===== src/rtl/delay_arbiter_pkg.sv =====
// Shared encodings for the delay arbiter: unit selects, FSM states, defaults
// and the time-base strobe mux.
package delay_arb_pkg;

    localparam int NUM_REQ_DEF = 4;
    localparam int CNT_W_DEF   = 10;

    typedef enum logic [1:0] {
        UNIT_US  = 2'd0,
        UNIT_MS  = 2'd1,
        UNIT_S   = 2'd2,
        UNIT_CLK = 2'd3
    } unit_e;

    typedef enum logic [1:0] {
        ST_IDLE = 2'd0,
        ST_RUN  = 2'd1,
        ST_DONE = 2'd2
    } state_e;

    // Raw-cycle unit counts every clock, so its strobe is constant 1.
    function automatic logic sel_tick(input unit_e unit, input logic t_us,
                                      input logic t_ms, input logic t_s);
        case (unit)
            UNIT_US: return t_us;
            UNIT_MS: return t_ms;
            UNIT_S:  return t_s;
            default: return 1'b1;
        endcase
    endfunction

endpackage


===== src/rtl/delay_arbiter_if.sv =====
// Requester-side bundle of the delay arbiter: per-requester request, unit and
// count in; grant, done pulse and debug status out.
interface delay_arbiter_if
    import delay_arb_pkg::*;
#(
    parameter int NUM_REQ = NUM_REQ_DEF,
    parameter int CNT_W   = CNT_W_DEF
);
    logic [NUM_REQ-1:0]                 req;
    logic [NUM_REQ-1:0][1:0]            req_unit;
    logic [NUM_REQ-1:0][CNT_W-1:0]      req_cnt;
    logic [NUM_REQ-1:0]                 gnt;
    logic [NUM_REQ-1:0]                 done;
    logic                               busy;
    logic [CNT_W-1:0]                   remaining;

    modport master (output req, req_unit, req_cnt,
                    input  gnt, done, busy, remaining);
    modport slave  (input  req, req_unit, req_cnt,
                    output gnt, done, busy, remaining);
endinterface


===== src/rtl/delay_arbiter_rr_arbiter.sv =====
// Round-robin picker: combinational one-hot winner searched upward from ptr,
// ptr advances past the winner whenever a grant is taken.
module rr_arbiter
    import delay_arb_pkg::*;
#(
    parameter int  NUM_REQ = NUM_REQ_DEF,
    localparam int IDX_W   = $clog2(NUM_REQ)
) (
    input  logic               clk_main,
    input  logic               rst_n,
    input  logic [NUM_REQ-1:0] i_req,
    input  logic               i_gnt_en,
    output logic [NUM_REQ-1:0] o_pick,
    output logic [IDX_W-1:0]   o_idx,
    output logic               o_valid
);
    logic [IDX_W-1:0] r_ptr;
    logic [IDX_W-1:0] w_cand;

    always_comb begin
        o_valid = 1'b0;
        o_idx   = '0;
        o_pick  = '0;
        w_cand  = '0;
        for (int i = 0; i < NUM_REQ; i++) begin
            w_cand = IDX_W'((int'(r_ptr) + i) % NUM_REQ);
            if (!o_valid && i_req[w_cand]) begin
                o_valid = 1'b1;
                o_idx   = w_cand;
            end
        end
        o_pick[o_idx] = o_valid;
    end

    always_ff @(posedge clk_main) begin
        if (!rst_n)
            r_ptr <= '0;
        else if (i_gnt_en && o_valid)
            r_ptr <= (o_idx == IDX_W'(NUM_REQ - 1)) ? '0 : o_idx + 1'b1;
    end

endmodule


===== src/rtl/delay_arbiter.sv =====
// Shared programmable countdown timer: one owner at a time counts us/ms/s
// strobes or raw clocks, then gets a one-cycle done pulse.
module delay_arbiter
    import delay_arb_pkg::*;
#(
    parameter int NUM_REQ = NUM_REQ_DEF,
    parameter int CNT_W   = CNT_W_DEF
) (
    input  logic          clk_main,
    input  logic          rst_n,
    input  logic          i_tick_1us,
    input  logic          i_tick_1ms,
    input  logic          i_tick_1s,
    delay_arbiter_if.slave arb_bus
);
    localparam int IDX_W = $clog2(NUM_REQ);

    state_e               r_state;
    unit_e                r_unit;
    logic [CNT_W-1:0]     r_remaining;
    logic [NUM_REQ-1:0]   r_gnt;
    logic [NUM_REQ-1:0]   r_done;
    logic                 r_busy;
    logic [IDX_W-1:0]     r_owner;

    logic [NUM_REQ-1:0]   w_pick;
    logic [IDX_W-1:0]     w_idx;
    logic                 w_valid;
    logic                 w_gnt_en;
    logic                 w_strobe;
    logic                 w_cancel;

    assign w_gnt_en = (r_state == ST_IDLE);
    assign w_strobe = sel_tick(r_unit, i_tick_1us, i_tick_1ms, i_tick_1s);
    assign w_cancel = !arb_bus.req[r_owner];

    rr_arbiter #(.NUM_REQ(NUM_REQ)) u_rr (
        .clk_main (clk_main),
        .rst_n    (rst_n),
        .i_req    (arb_bus.req),
        .i_gnt_en (w_gnt_en),
        .o_pick   (w_pick),
        .o_idx    (w_idx),
        .o_valid  (w_valid)
    );

    always_ff @(posedge clk_main) begin
        if (!rst_n) begin
            r_state     <= ST_IDLE;
            r_unit      <= UNIT_US;
            r_remaining <= '0;
            r_gnt       <= '0;
            r_done      <= '0;
            r_busy      <= 1'b0;
            r_owner     <= '0;
        end else begin
            r_done <= '0;
            case (r_state)
                ST_IDLE: begin
                    if (w_valid) begin
                        r_unit      <= unit_e'(arb_bus.req_unit[w_idx]);
                        r_remaining <= arb_bus.req_cnt[w_idx];
                        r_gnt       <= w_pick;
                        r_owner     <= w_idx;
                        r_busy      <= 1'b1;
                        // Zero count skips RUN; done rides with the grant.
                        if (arb_bus.req_cnt[w_idx] == '0) begin
                            r_state <= ST_DONE;
                            r_done  <= w_pick;
                        end else begin
                            r_state <= ST_RUN;
                        end
                    end
                end
                ST_RUN: begin
                    // Cancel outranks a tick landing in the same cycle.
                    if (w_cancel) begin
                        r_state     <= ST_IDLE;
                        r_gnt       <= '0;
                        r_remaining <= '0;
                        r_busy      <= 1'b0;
                    end else if (w_strobe) begin
                        r_remaining <= r_remaining - 1'b1;
                        if (r_remaining == CNT_W'(1)) begin
                            r_state <= ST_DONE;
                            r_done  <= r_gnt;
                        end
                    end
                end
                ST_DONE: begin
                    r_state <= ST_IDLE;
                    r_gnt   <= '0;
                    r_busy  <= 1'b0;
                end
                default: r_state <= ST_IDLE;
            endcase
        end
    end

    assign arb_bus.gnt       = r_gnt;
    assign arb_bus.done      = r_done;
    assign arb_bus.busy      = r_busy;
    assign arb_bus.remaining = r_remaining;

endmodule


===== src/flat_wrapper.sv =====
// flat-port wrapper written by rule: the top's interface ports become plain ports
module delay_arbiter_flat import delay_arb_pkg::*;
#(
    parameter int NUM_REQ = NUM_REQ_DEF,
    parameter int CNT_W   = CNT_W_DEF
)
  (clk_main, rst_n, i_tick_1us, i_tick_1ms, i_tick_1s, arb_bus_req, arb_bus_req_unit, arb_bus_req_cnt, arb_bus_gnt, arb_bus_done, arb_bus_busy, arb_bus_remaining);
  delay_arbiter_if #(.NUM_REQ(NUM_REQ), .CNT_W(CNT_W)) arb_bus_i ();
  input  logic clk_main;
  input  logic rst_n;
  input  logic i_tick_1us;
  input  logic i_tick_1ms;
  input  logic i_tick_1s;
  input wire logic [$bits(arb_bus_i.req)-1:0] arb_bus_req;
  input wire logic [$bits(arb_bus_i.req_unit)-1:0] arb_bus_req_unit;
  input wire logic [$bits(arb_bus_i.req_cnt)-1:0] arb_bus_req_cnt;
  output wire logic [$bits(arb_bus_i.gnt)-1:0] arb_bus_gnt;
  output wire logic [$bits(arb_bus_i.done)-1:0] arb_bus_done;
  output wire logic [$bits(arb_bus_i.busy)-1:0] arb_bus_busy;
  output wire logic [$bits(arb_bus_i.remaining)-1:0] arb_bus_remaining;
  assign arb_bus_i.req = arb_bus_req;
  assign arb_bus_i.req_unit = arb_bus_req_unit;
  assign arb_bus_i.req_cnt = arb_bus_req_cnt;
  assign arb_bus_gnt = arb_bus_i.gnt;
  assign arb_bus_done = arb_bus_i.done;
  assign arb_bus_busy = arb_bus_i.busy;
  assign arb_bus_remaining = arb_bus_i.remaining;
  delay_arbiter #(.NUM_REQ(NUM_REQ), .CNT_W(CNT_W)) u_core (.clk_main(clk_main), .rst_n(rst_n), .i_tick_1us(i_tick_1us), .i_tick_1ms(i_tick_1ms), .i_tick_1s(i_tick_1s), .arb_bus(arb_bus_i));
endmodule

===== config.mk =====
export PLATFORM = ihp-sg13g2
export DESIGN_NAME = delay_arbiter_flat
export DESIGN_NICKNAME = d
export VERILOG_FILES = /design/src/rtl/delay_arbiter_pkg.sv /design/src/rtl/delay_arbiter_if.sv /design/src/rtl/delay_arbiter_rr_arbiter.sv /design/src/rtl/delay_arbiter.sv /design/src/flat_wrapper.sv
export SDC_FILE = /design/constraint.sdc
export NUM_CORES = 1
export LEC_CHECK = 0
export BUFFER_PORTS_ARGS = -buffer_cell sg13g2_buf_2
export CAP_MARGIN = 20
export CELL_PAD_IN_SITES_DETAIL_PLACEMENT = 0
export CELL_PAD_IN_SITES_GLOBAL_PLACEMENT = 2
export CORE_UTILIZATION = 29
export CTS_CLUSTER_SIZE = 5
export DETAILED_ROUTE_END_ITERATION = 8
export PLACE_DENSITY = 0.76
export SLEW_MARGIN = 20
export SYNTH_ARGS = -nofsm -noshare
export SYNTH_HDL_FRONTEND = slang
export SYNTH_HIERARCHICAL = 1
export SYNTH_SLANG_ARGS = --single-unit

===== constraint.sdc =====
create_clock -name clk_main -period 1.8 [get_ports clk_main]
set_input_delay 0.45 -clock clk_main [delete_from_list [all_inputs] [get_ports clk_main]]
set_output_delay 0.45 -clock clk_main [all_outputs]
set_load 0.05 [all_outputs]

==> results.txt, run 1 <==
highest clock rate -> 555 MHz
number of failing hold endpoints at the final stage -> 0
Slew headroom -> 87.9%
main combinational cell family by area after synthesis -> simple AND/OR/NAND/NOR gates
startpoint-to-endpoint class of the critical path -> input port to register
Crit path buffers/inverters -> 5
number of cells on the worst reg-to-reg path -> 11
crit-path max FO -> 5
final clock period utilization by the worst path -> 100%
kind of launch point of the worst setup path -> input port
filler cell count in the final layout -> 759
pins over their fanout limit -> 0
outcome -> finished with violations
number of max-capacitance violations reported -> 0
final antenna-violating net count -> 0
sequential share of the synthesized area -> 38.0%
worst-path cell chain -> buf_16 -> mux2_1 -> a221oi_1 -> buf_2 -> buf_2 -> buf_8 -> mux4_1 -> nor4_2 -> nand4_1 -> buf_2 -> nor3_2 -> a21o_1
via count -> 1952
total overflow reported by the global router -> 0
total iterations of the first detailed-routing run -> 4
worst min path class -> register to register
starting density of the core -> 30.2%
worst hold margin -> 0.312 ns
DR DRC count -> 0
time the final worst path needs with I/O delays and setup -> 1.80 ns
clock-pin slew on the worst setup and hold paths -> 0.05 ns
accumulated negative setup slack -> -0.00168 ns
RSZ-0062 raised after global routing -> yes
core region area -> 0.0115 sq mm
cell count after synthesis -> 213
Overall Global Routing Usage -> 5.95%
number of rows in the core area -> 28
overall die area -> 0.0209 sq mm
total power -> 1850 uW
Clock Skews -> 0.00999 ns
length of routed wiring on Metal2 -> 4.57 mm
cell family with the largest share of critical-path delay -> buffers and inverters
count of nets after finishing -> 414
summed instance area of the synthesized netlist -> 0.00348 sq mm
violations in the final reports -> setup timing
simple-gate share of the synthesized area -> 23.4%
cell at the slowest stage of the critical path -> sg13g2_mux4_1
maximum buffer depth of the clock tree -> 2
die boundary width -> 145 um
post-synthesis cell type count -> 34
most frequent standard cell in the layout excluding fill and tap cells -> sg13g2_buf_2
fraction of the mapped netlist area in compound gates -> 15.0%
post-route setup slack -> -0.00168 ns
Leakage -> 0.436 uW
Avg Synthesized Cell Area -> 16.4 sq um
Metal3 wire len -> 4.42 mm
crit path capture type -> register
count of port buffers added during placement -> 75
Post-DP HPWL -> 7.63 mm
YS warnings -> 5
maximum number of pins on one net before global-route repair -> 9
total of hold buffers inserted after clock tree synthesis -> 0
cts bufs inserted -> 5
most frequent cells in the layout -> sg13g2_buf_2 (78), sg13g2_buf_1 (39), sg13g2_tiehi (27), sg13g2_dfrbpq_1 (26), sg13g2_nand2_1 (19)
share of cells above drive strength 1 -> 28.4%
share of cell area taken by muxes after synthesis -> 15.8%
flops & latches, synth -> 27
PD cells -> 385 mW/mm^2
tap cell count -> 0
Finished Core Util -> 41.7%
number of vias per cell -> 5.48
Top-Level Pins -> 76
vias in the first global route -> 2169
Crit path depth -> 12
worst hold path depth -> 2
Clk Tree Root Cell -> sg13g2_buf_4
CTS tree -> done
Area growth syn-to-layout -> 38.1%
Chip Height -> 145 um
cell with the most instances on the worst path -> sg13g2_buf_2
number of clock sinks seen by CTS -> 27
Metal4 layer wire length in the routed design -> 141 um
Total Wirelength -> 9.13 mm
Clk Latency, worst-skew pair -> 0.20 ns
required time of the critical path -> 1.88 ns
arrival time reported for the critical path endpoint -> 1.88 ns
routed length per placed instance -> 25.6 um
share of the synthesized netlist area taken by xor and xnor gates -> 1.67%
number of design-rule violations left by the first detailed-router iteration -> 79
final weighted congestion in routability-driven placement -> 0.609
number of pins exceeding their max-slew limit in the final report -> 0
antenna cells -> 0
Worst-Margin Slew -> 0.304 ns
critical path's largest stage delay -> 0.23 ns
Worst IR Drop VDD -> 3280 uV
wire length of the first global-routing pass -> 14.2 mm
final setup violating endpoints -> 1
initial antenna violation count -> 0
H-tree lvl count -> 2
## final cells by class
cell class	count	area, sq um	area share (%)
clock inverter	1	5.44	0.113
inverter	15	81.6	1.70
tie	27	196	4.07
clock buffer	5	72.6	1.51
sequential	27	1320	27.5
multi-input combinational	159	1980	41.1
timing repair buffer	122	1150	23.9
## state kept, by name (all words and copies together), names as in the netlist
signal and cells:
u_core/r_state 2, u_core/arb_bus.remaining 10, u_core/u_rr/r_ptr 2, u_core/arb_bus.busy 1
u_core/r_unit 2, u_core/r_owner 2, u_core/arb_bus.done 4, u_core/arb_bus.gnt 4
## per-layer routing
metal	up-vias	GRT usage [%]	share of wire [%]
Metal5	-	0	0
Metal4	0	0.109	1.5
Metal3	26	10.2	48
Metal2	857	14.0	50
Metal1	1069	-	-
## where the power goes
group          internal, uW  switching (uW)  total (uW)
combinational           326             348         674
clock                   105             136         241
sequential              895            43.9         939
## Yosys cell counts (all sizes together)
library cell   n  share of area (%)
a21o           9                3.3
a21oi         17                4.7
a221oi         4                1.7
a22oi          8                2.5
and2          10                2.6
buf           10                3.3
dfrbpq        27                 38
inv           15                2.3
mux2           3                1.6
mux4          13                 14
nand2         20                4.3
nand2b         6                1.6
nand3          6                1.6
nand4          6                1.9
nor2          18                3.8
nor2b          4                1.1
nor3          11                3.1
nor4           4                1.9
o21ai         11                2.9
or2            2               0.52
or3            1               0.36
or4            2               0.83
tiehi          2               0.42
xnor2          3                1.3
xor2           1               0.42
## kinds of logic after synthesis
family,count (synthesis)
buf+inv,25
other cells,2
compound gates,49
simple gates,90
xor+xnor,4
flops,27
mux,16
## worst paths after layout
| kind | from | end | slack, ns |
|---|---|---|---|
| worst max register to register | u_core/u_rr/r_ptr[1] | u_core/arb_bus.done[3] | 0.05 |
| worst min register to register | u_core/r_unit[1] | u_core/r_unit[1] | 0.31 |
| worst min-delay path | u_core/r_unit[1] | u_core/r_unit[1] | 0.31 |
| worst max-delay path | arb_bus_req[2] | u_core/arb_bus.done[3] | -0.002 |
## worst reg2reg max path: stages (launching register included)
cell and delay [ns]:
sg13g2_dfrbpq_2 0.21, sg13g2_mux2_1 0.16, sg13g2_a221oi_1 0.14, sg13g2_buf_2 0.13, sg13g2_buf_2 0.09, sg13g2_buf_8 0.08
sg13g2_mux4_1 0.24, sg13g2_nor4_2 0.16, sg13g2_nand4_1 0.14, sg13g2_buf_2 0.14, sg13g2_nor3_2 0.07, sg13g2_a21o_1 0.08
## through the flow
step           cells  setup slack, ns  area [sq um]
3_5_place_dp     346           -0.256          4590
4_1_cts          355          -0.0221          4790
5_1_grt          356          -0.0929          4810
3_3_place_gp     346           -0.217          4590
2_1_floorplan    238          -0.0799          3700
6_report         356         -0.00168          4810
## repair_timing
| action | in CTS | in global routing |
|---|---|---|
| setup buffers | 3 | 2 |
| pin swaps | 3 | 8 |
| setup endpoints to repair | 4 | 6 |
| endpoints found under the hold margin | 0 | 0 |
| cloned | 0 | 0 |
| gates resized for setup | 8 | 2 |
Note: power is estimated with default switching activity, not from simulation.
==> run 2, diff against run 1 <==
Settings changed: PLACE_DENSITY 0.76 to default, PLACE_DENSITY_LB_ADDON from default to 0.1.
==> run 2 against run 1 <==
Net effect:
- the flow now finishes without violations
- non-clock buffer count decreased by 3
- first-iteration DRC count up 24%
- largest cell class unchanged
- combinational power rose by 0.7%
- clock power barely moved
- register-to-register slack about the same
- critical path depth shrank 1
- hold slack improved by 0.00088 ns
==> results.txt, run 2 (synthesis results as in run 1) <==
Metal4 layer wire length in the routed design -> 275 um (+95%)
Overall Global Routing Usage -> 6.11% (+0.15 points)
Metal3 wire len -> 4.58 mm (+3.7%)
total of hold buffers inserted after clock tree synthesis -> 0 (unchanged)
arrival time reported for the critical path endpoint -> 1.87 ns (about the same)
DR DRC count -> 0 (unchanged)
pins over their fanout limit -> 0 (unchanged)
Area growth syn-to-layout -> 37.9%
final setup violating endpoints -> 0 (-1)
overall die area -> 0.0209 sq mm (unchanged)
worst hold path depth -> 2 (unchanged)
length of routed wiring on Metal2 -> 4.57 mm (unchanged)
Chip Height -> 145 um (unchanged)
die boundary width -> 145 um (unchanged)
worst min path class -> register to register
wire length of the first global-routing pass -> 14.3 mm (+0.51%)
routed length per placed instance -> 26.7 um (+4.1%)
final weighted congestion in routability-driven placement -> 0.586 (-3.7%)
Post-DP HPWL -> 8.01 mm (+5.0%)
number of design-rule violations left by the first detailed-router iteration -> 98 (+24%)
share of cells above drive strength 1 -> 28.6% (+0.24 points)
switching power -> 526 uW (-0.26%)
Worst IR Drop VDD -> 3560 uV (+8.3%)
maximum number of pins on one net before global-route repair -> 9 (unchanged)
portion of total power attributed to the clock network -> 12.9% (about the same)
count of port buffers added during placement -> 75 (unchanged)
via count -> 1937 (-0.77%)
total overflow reported by the global router -> 0 (unchanged)
final design instance area without fill -> 0.00480 sq mm (-0.19%)
startpoint-to-endpoint class of the critical path -> input port to register
Slew headroom -> 87.9% (about the same)
time the final worst path needs with I/O delays and setup -> 1.79 ns (-0.00880 ns)
cell-internal power -> 1330 uW (about the same)
count of nets after finishing -> 411 (-0.72%)
vias in the first global route -> 2172 (+0.14%)
Clk Tree Root Cell -> sg13g2_buf_4
most frequent cells in the layout -> sg13g2_buf_2 (78), sg13g2_buf_1 (36), sg13g2_tiehi (27), sg13g2_dfrbpq_1 (26), sg13g2_nand2_1 (19)
Sequential cell area -> 0.00132 sq mm (unchanged)
number of failing hold endpoints at the final stage -> 0 (unchanged)
switching portion of total power -> 28.4% (-0.066 points)
final clock period utilization by the worst path -> 99.6% (-0.49 points)
antenna cells -> 0 (unchanged)
highest clock rate -> 558 MHz (+0.49%)
number of cells on the worst reg-to-reg path -> 10 (-1)
CTS tree -> done
initial antenna violation count -> 0 (unchanged)
crit path capture type -> register
PD cells -> 386 mW/mm^2 (+0.16%)
outcome -> finished clean
number of max-capacitance violations reported -> 0 (unchanged)
clock-pin slew on the worst setup and hold paths -> 0.05 ns (about the same)
Clk Latency, worst-skew pair -> 0.20 ns (about the same)
Clock Skews -> 0.00834 ns (-0.00165 ns)
cts bufs inserted -> 5 (unchanged)
Top-Level Pins -> 76 (unchanged)
starting density of the core -> 30.2% (unchanged)
total iterations of the first detailed-routing run -> 4 (unchanged)
sequential group share of total power -> 50.4% (-0.3 points)
final antenna-violating net count -> 0 (unchanged)
number of pins exceeding their max-slew limit in the final report -> 0 (unchanged)
core region area -> 0.0115 sq mm (unchanged)
proportion of power drawn by combinational gates -> 36.7% (+0.4 points)
kind of launch point of the worst setup path -> input port
tap cell count -> 0 (unchanged)
area of combinational cells with multiple inputs -> 0.00198 sq mm (unchanged)
Top Layer Used -> Metal4
Leakage -> 0.437 uW (+0.19%)
number of rows in the core area -> 28 (unchanged)
Placed Area -> 0.00459 sq mm (about the same)
filler cell count in the final layout -> 773 (+1.8%)
maximum buffer depth of the clock tree -> 2 (unchanged)
number of vias per cell -> 5.49 (about the same)
Total Wirelength -> 9.43 mm (+3.2%)
max FFs per register -> 10 (unchanged)
total power -> 1850 uW (about the same)
RSZ-0062 raised after global routing -> yes
required time of the critical path -> 1.88 ns (about the same)
number of clock sinks seen by CTS -> 27 (unchanged)
most frequent standard cell in the layout excluding fill and tap cells -> sg13g2_buf_2
Worst-Margin Slew -> 0.302 ns (-0.00195 ns)
H-tree lvl count -> 2 (unchanged)
crit-path max FO -> 8 (+3)
## run 2: cell types whose count changed in the layout (fill, tap and decap cells not counted)
cell,previous run,this run
sg13g2_buf_16,2,3
sg13g2_buf_4,5,6
sg13g2_buf_8,3,1
sg13g2_buf_1,39,36
## run 2: critical path, stage by stage
cell             delay (ns)
sg13g2_buf_16          0.06
sg13g2_mux2_1          0.11
sg13g2_a221oi_1        0.13
sg13g2_buf_2           0.14
sg13g2_buf_16          0.10
sg13g2_mux4_1          0.27
sg13g2_nor4_2          0.16
sg13g2_nand4_1         0.16
sg13g2_buf_2           0.14
sg13g2_nor3_2          0.07
sg13g2_a21o_1          0.09
## run 2: final timing paths
check | end | start | slack, ns
worst max-delay path | u_core/arb_bus.done[3] | arb_bus_req[0] | 0.007
worst min-delay path | u_core/r_unit[1] | u_core/r_unit[1] | 0.31
worst max register to register | u_core/arb_bus.done[3] | u_core/u_rr/r_ptr[1] | 0.06
worst min register to register | u_core/r_unit[1] | u_core/r_unit[1] | 0.31
## run 2: layout make-up
| class | count | share of cell area [%] |
|---|---|---|
| clock buffers | 5 | 1.51 |
| clock inverters | 1 | 0.113 |
| inverters | 15 | 1.70 |
| multi-input cells | 159 | 41.2 |
| flip-flops and latches | 27 | 27.6 |
| tie cells | 27 | 4.08 |
| repair buffers | 119 | 23.8 |
## run 2: repair_timing
action | in CTS | in global routing
setup buffers | 1 | 2
gates resized for setup | 8 | 2
endpoints found under the setup margin | 4 | 5
pin swaps | 4 | 4
## run 2: power by group through the flow
stage	combinational [uW]	clock, uW	sequential (uW)
after CTS	681	251	936
final	679	240	935
after global routing	736	273	943
after global placement	671	0	948
after detailed placement	668	0	948
after floorplan	390	0	1010
## run 2: layer usage
layer | track usage, % | vias up
Metal1 | - | 1059
Metal2 | 14.0 | 846
Metal3 | 10.8 | 32
Metal4 | 0 | 0
Metal5 | 0 | -
## run 2: stage by stage
stage	instances	setup slack, ns	hold WS (ns)	TNS, ns	utilization [%]
floorplan	238	-0.0799	0.285	-0.275	-
global placement	344	-0.196	0.301	-0.934	39.8
detailed placement	344	-0.233	0.304	-1.16	39.8
CTS	351	-0.0145	0.319	-0.0392	41.5
global route	353	-0.0763	0.345	-0.271	41.6
finish	353	0.00711	0.313	0	41.6
==> run 3, diff against run 2 <==
Settings changed: GPL_TIMING_DRIVEN from default to 0, MAX_ROUTING_LAYER from default to Metal4.
==> run 3 against run 2 <==
Net effect:
- the run now ends with setup timing unresolved
- via count shrank 1.4%
- clock power grew 3%
- count of clock-buffer cells in the layout is the same
- sequential share of layout area grew 0.10 points
- register-to-register slack lost 0.05 ns
- combinational power grew 1%
- first-iteration DRC count grew 4.1%
- setup slack lost 0.034 ns
- clock skew grew 0.00095 ns
- highest routed layer unchanged
==> results.txt, run 3 (synthesis results as in run 1) <==
Clock Skews -> 0.00929 ns (+0.000950 ns)
Clk Tree Root Cell -> sg13g2_buf_4
worst-path cell chain -> buf_2 -> a21oi_1 -> o21ai_1 -> a21oi_2 -> buf_8 -> buf_2 -> buf_8 -> mux4_1 -> nor4_2 -> nand4_1 -> buf_4 -> nor3_1 -> a21o_1
critical path's largest stage delay -> 0.20 ns (-0.07 ns)
crit path capture type -> register
via count -> 1910 (-1.4%)
DR DRC count -> 0 (unchanged)
share of cells above drive strength 1 -> 30.3% (+1.7 points)
critical register-to-register path startpoint -> u_core/u_rr/r_ptr[1]
Post-DP HPWL -> 7.83 mm (-2.3%)
arrival time reported for the critical path endpoint -> 1.91 ns (+0.04 ns)
Leakage -> 0.437 uW (+0.20%)
Total Wirelength -> 9.58 mm (+1.7%)
Worst IR Drop VDD -> 2510 uV (-30%)
clock-pin slew on the worst setup and hold paths -> 0.05 ns (about the same)
cell at the slowest stage of the critical path -> sg13g2_nor4_2
Area growth syn-to-layout -> 37.3%
core region area -> 0.0115 sq mm (unchanged)
time the final worst path needs with I/O delays and setup -> 1.83 ns (+0.0342 ns)
Chip Height -> 145 um (unchanged)
count of nets after finishing -> 401 (-2.4%)
number of clock sinks seen by CTS -> 27 (unchanged)
number of design-rule violations left by the first detailed-router iteration -> 102 (+4.1%)
required time of the critical path -> 1.88 ns (about the same)
total iterations of the first detailed-routing run -> 4 (unchanged)
final clock period utilization by the worst path -> 102% (+1.9 points)
tap cell count -> 0 (unchanged)
outcome -> finished with violations
die boundary width -> 145 um (unchanged)
Slew headroom -> 86.3% (-1.6 points)
vias in the first global route -> 2115 (-2.6%)
routed length per placed instance -> 27.9 um (+4.6%)
Overall Global Routing Usage -> 8.65% (+2.5 points)
Worst-Margin Slew -> 0.344 ns (+0.0414 ns)
crit path launch -> arb_bus_req[1]
Finished Core Util -> 41.5% (-0.16 points)
overall die area -> 0.0209 sq mm (unchanged)
final weighted congestion in routability-driven placement -> 0.741 (+26%)
most frequent standard cell in the layout excluding fill and tap cells -> sg13g2_buf_2
initial antenna violation count -> 0 (unchanged)
cts bufs inserted -> 5 (unchanged)
highest clock rate -> 547 MHz (-1.9%)
worst min path class -> register to register
cell family with the largest share of critical-path delay -> buffers and inverters
post-route setup slack -> -0.0271 ns (-0.0342 ns)
number of vias per cell -> 5.57 (+1.5%)
Top-Level Pins -> 76 (unchanged)
antenna cells -> 0 (unchanged)
final setup violating endpoints -> 4 (+4)
number of pins exceeding their max-slew limit in the final report -> 0 (unchanged)
starting density of the core -> 30.2% (unchanged)
RSZ-0062 raised after global routing -> yes
wire length of the first global-routing pass -> 14.6 mm (+1.8%)
PD cells -> 391 mW/mm^2 (+1.3%)
Metal2 track demand over resource -> 14.1% (+0.11 points)
total overflow reported by the global router -> 0 (unchanged)
violations in the final reports -> setup timing
kind of launch point of the worst setup path -> input port
H-tree lvl count -> 2 (unchanged)
max FFs per register -> 10 (unchanged)
final antenna-violating net count -> 0 (unchanged)
beginning of the worst hold path -> u_core/arb_bus.busy
Crit path buffers/inverters -> 5 (+1)
busiest layer in global routing -> Metal2
total power -> 1870 uW (+0.96%)
count of port buffers added during placement -> 75 (unchanged)
number of failing hold endpoints at the final stage -> 0 (unchanged)
crit-path max FO -> 8 (unchanged)
maximum buffer depth of the clock tree -> 2 (unchanged)
fraction of Metal4 tracks used by global routing -> 0% (unchanged)
number of rows in the core area -> 28 (unchanged)
pins over their fanout limit -> 0 (unchanged)
number of max-capacitance violations reported -> 0 (unchanged)
maximum number of pins on one net before global-route repair -> 9 (unchanged)
most frequent cells in the layout -> sg13g2_buf_2 (77), sg13g2_tiehi (27), sg13g2_dfrbpq_1 (26), sg13g2_buf_1 (23), sg13g2_nand2_1 (19)
Clk Latency, worst-skew pair -> 0.20 ns (about the same)
CTS tree -> done
Metal3 Usage GRT -> 11.1% (+0.30 points)
startpoint-to-endpoint class of the critical path -> input port to register
## run 3: timing repair
action / 4_1_cts / 5_1_grt
setup buffers: 11 / 5
setup endpoints to repair: 15 / 13
pin swaps: 8 / 8
hold buffers: 0 / 0
hold endpoints to repair: 0 / 0
resized for setup: 20 / 5
## run 3: layout make-up
| cell class | instances | area, sq um |
|---|---|---|
| repair buffers | 100 | 996 |
| clock inverters | 1 | 5.44 |
| clock buffers | 5 | 72.6 |
| multi-input cells | 159 | 1980 |
| tie cells | 27 | 196 |
| fillers | 769 | 6750 |
| inverters | 15 | 81.6 |
| flip-flops and latches | 27 | 1320 |
| plain buffers | 9 | 129 |
## run 3: stage by stage
stage | setup WS (ns) | hold WS (ns) | std cells | setup TNS, ns | area [sq um]
after floorplan | -0.0799 | 0.285 | 238 | -0.275 | 3700
after global placement | -0.651 | 0.301 | 313 | -3.91 | 4380
after detailed placement | -0.960 | 0.298 | 323 | -8.61 | 4450
after CTS | -0.0759 | 0.317 | 339 | -0.318 | 4760
after global routing | -0.144 | 0.322 | 343 | -0.650 | 4780
final | -0.0271 | 0.312 | 343 | -0.0610 | 4780
## run 3: worst paths after layout
| check | end | slack [ns] | cells after the start |
|---|---|---|---|
| worst min register to register | u_core/arb_bus.busy | 0.31 | 2 |
| worst max register to register | u_core/arb_bus.done[1] | 0.01 | 10 |
| worst max-delay path | u_core/arb_bus.done[1] | -0.03 | 13 |
| worst min-delay path | u_core/arb_bus.busy | 0.31 | 2 |
## run 3: worst reg2reg max path: stages (launching register included)
cell and delay [ns]:
sg13g2_dfrbpq_2 0.22, sg13g2_mux2_1 0.17, sg13g2_a221oi_1 0.14, sg13g2_buf_4 0.16, sg13g2_buf_8 0.09, sg13g2_mux4_1 0.24, sg13g2_nor4_2 0.20, sg13g2_nand4_1 0.13
sg13g2_buf_4 0.12, sg13g2_nor3_1 0.09, sg13g2_a21o_1 0.09
## run 3: routing by layer
metal   part of all wire [%]  wire length, um
Metal5                     0                0
Metal2                    49             4730
Metal3                    49             4730
Metal4                   1.2              118
## run 3: power by group
part,internal (uW),switching (uW)
sequential,895,43.8
clock,105,142
combinational,332,354
total,1330,539
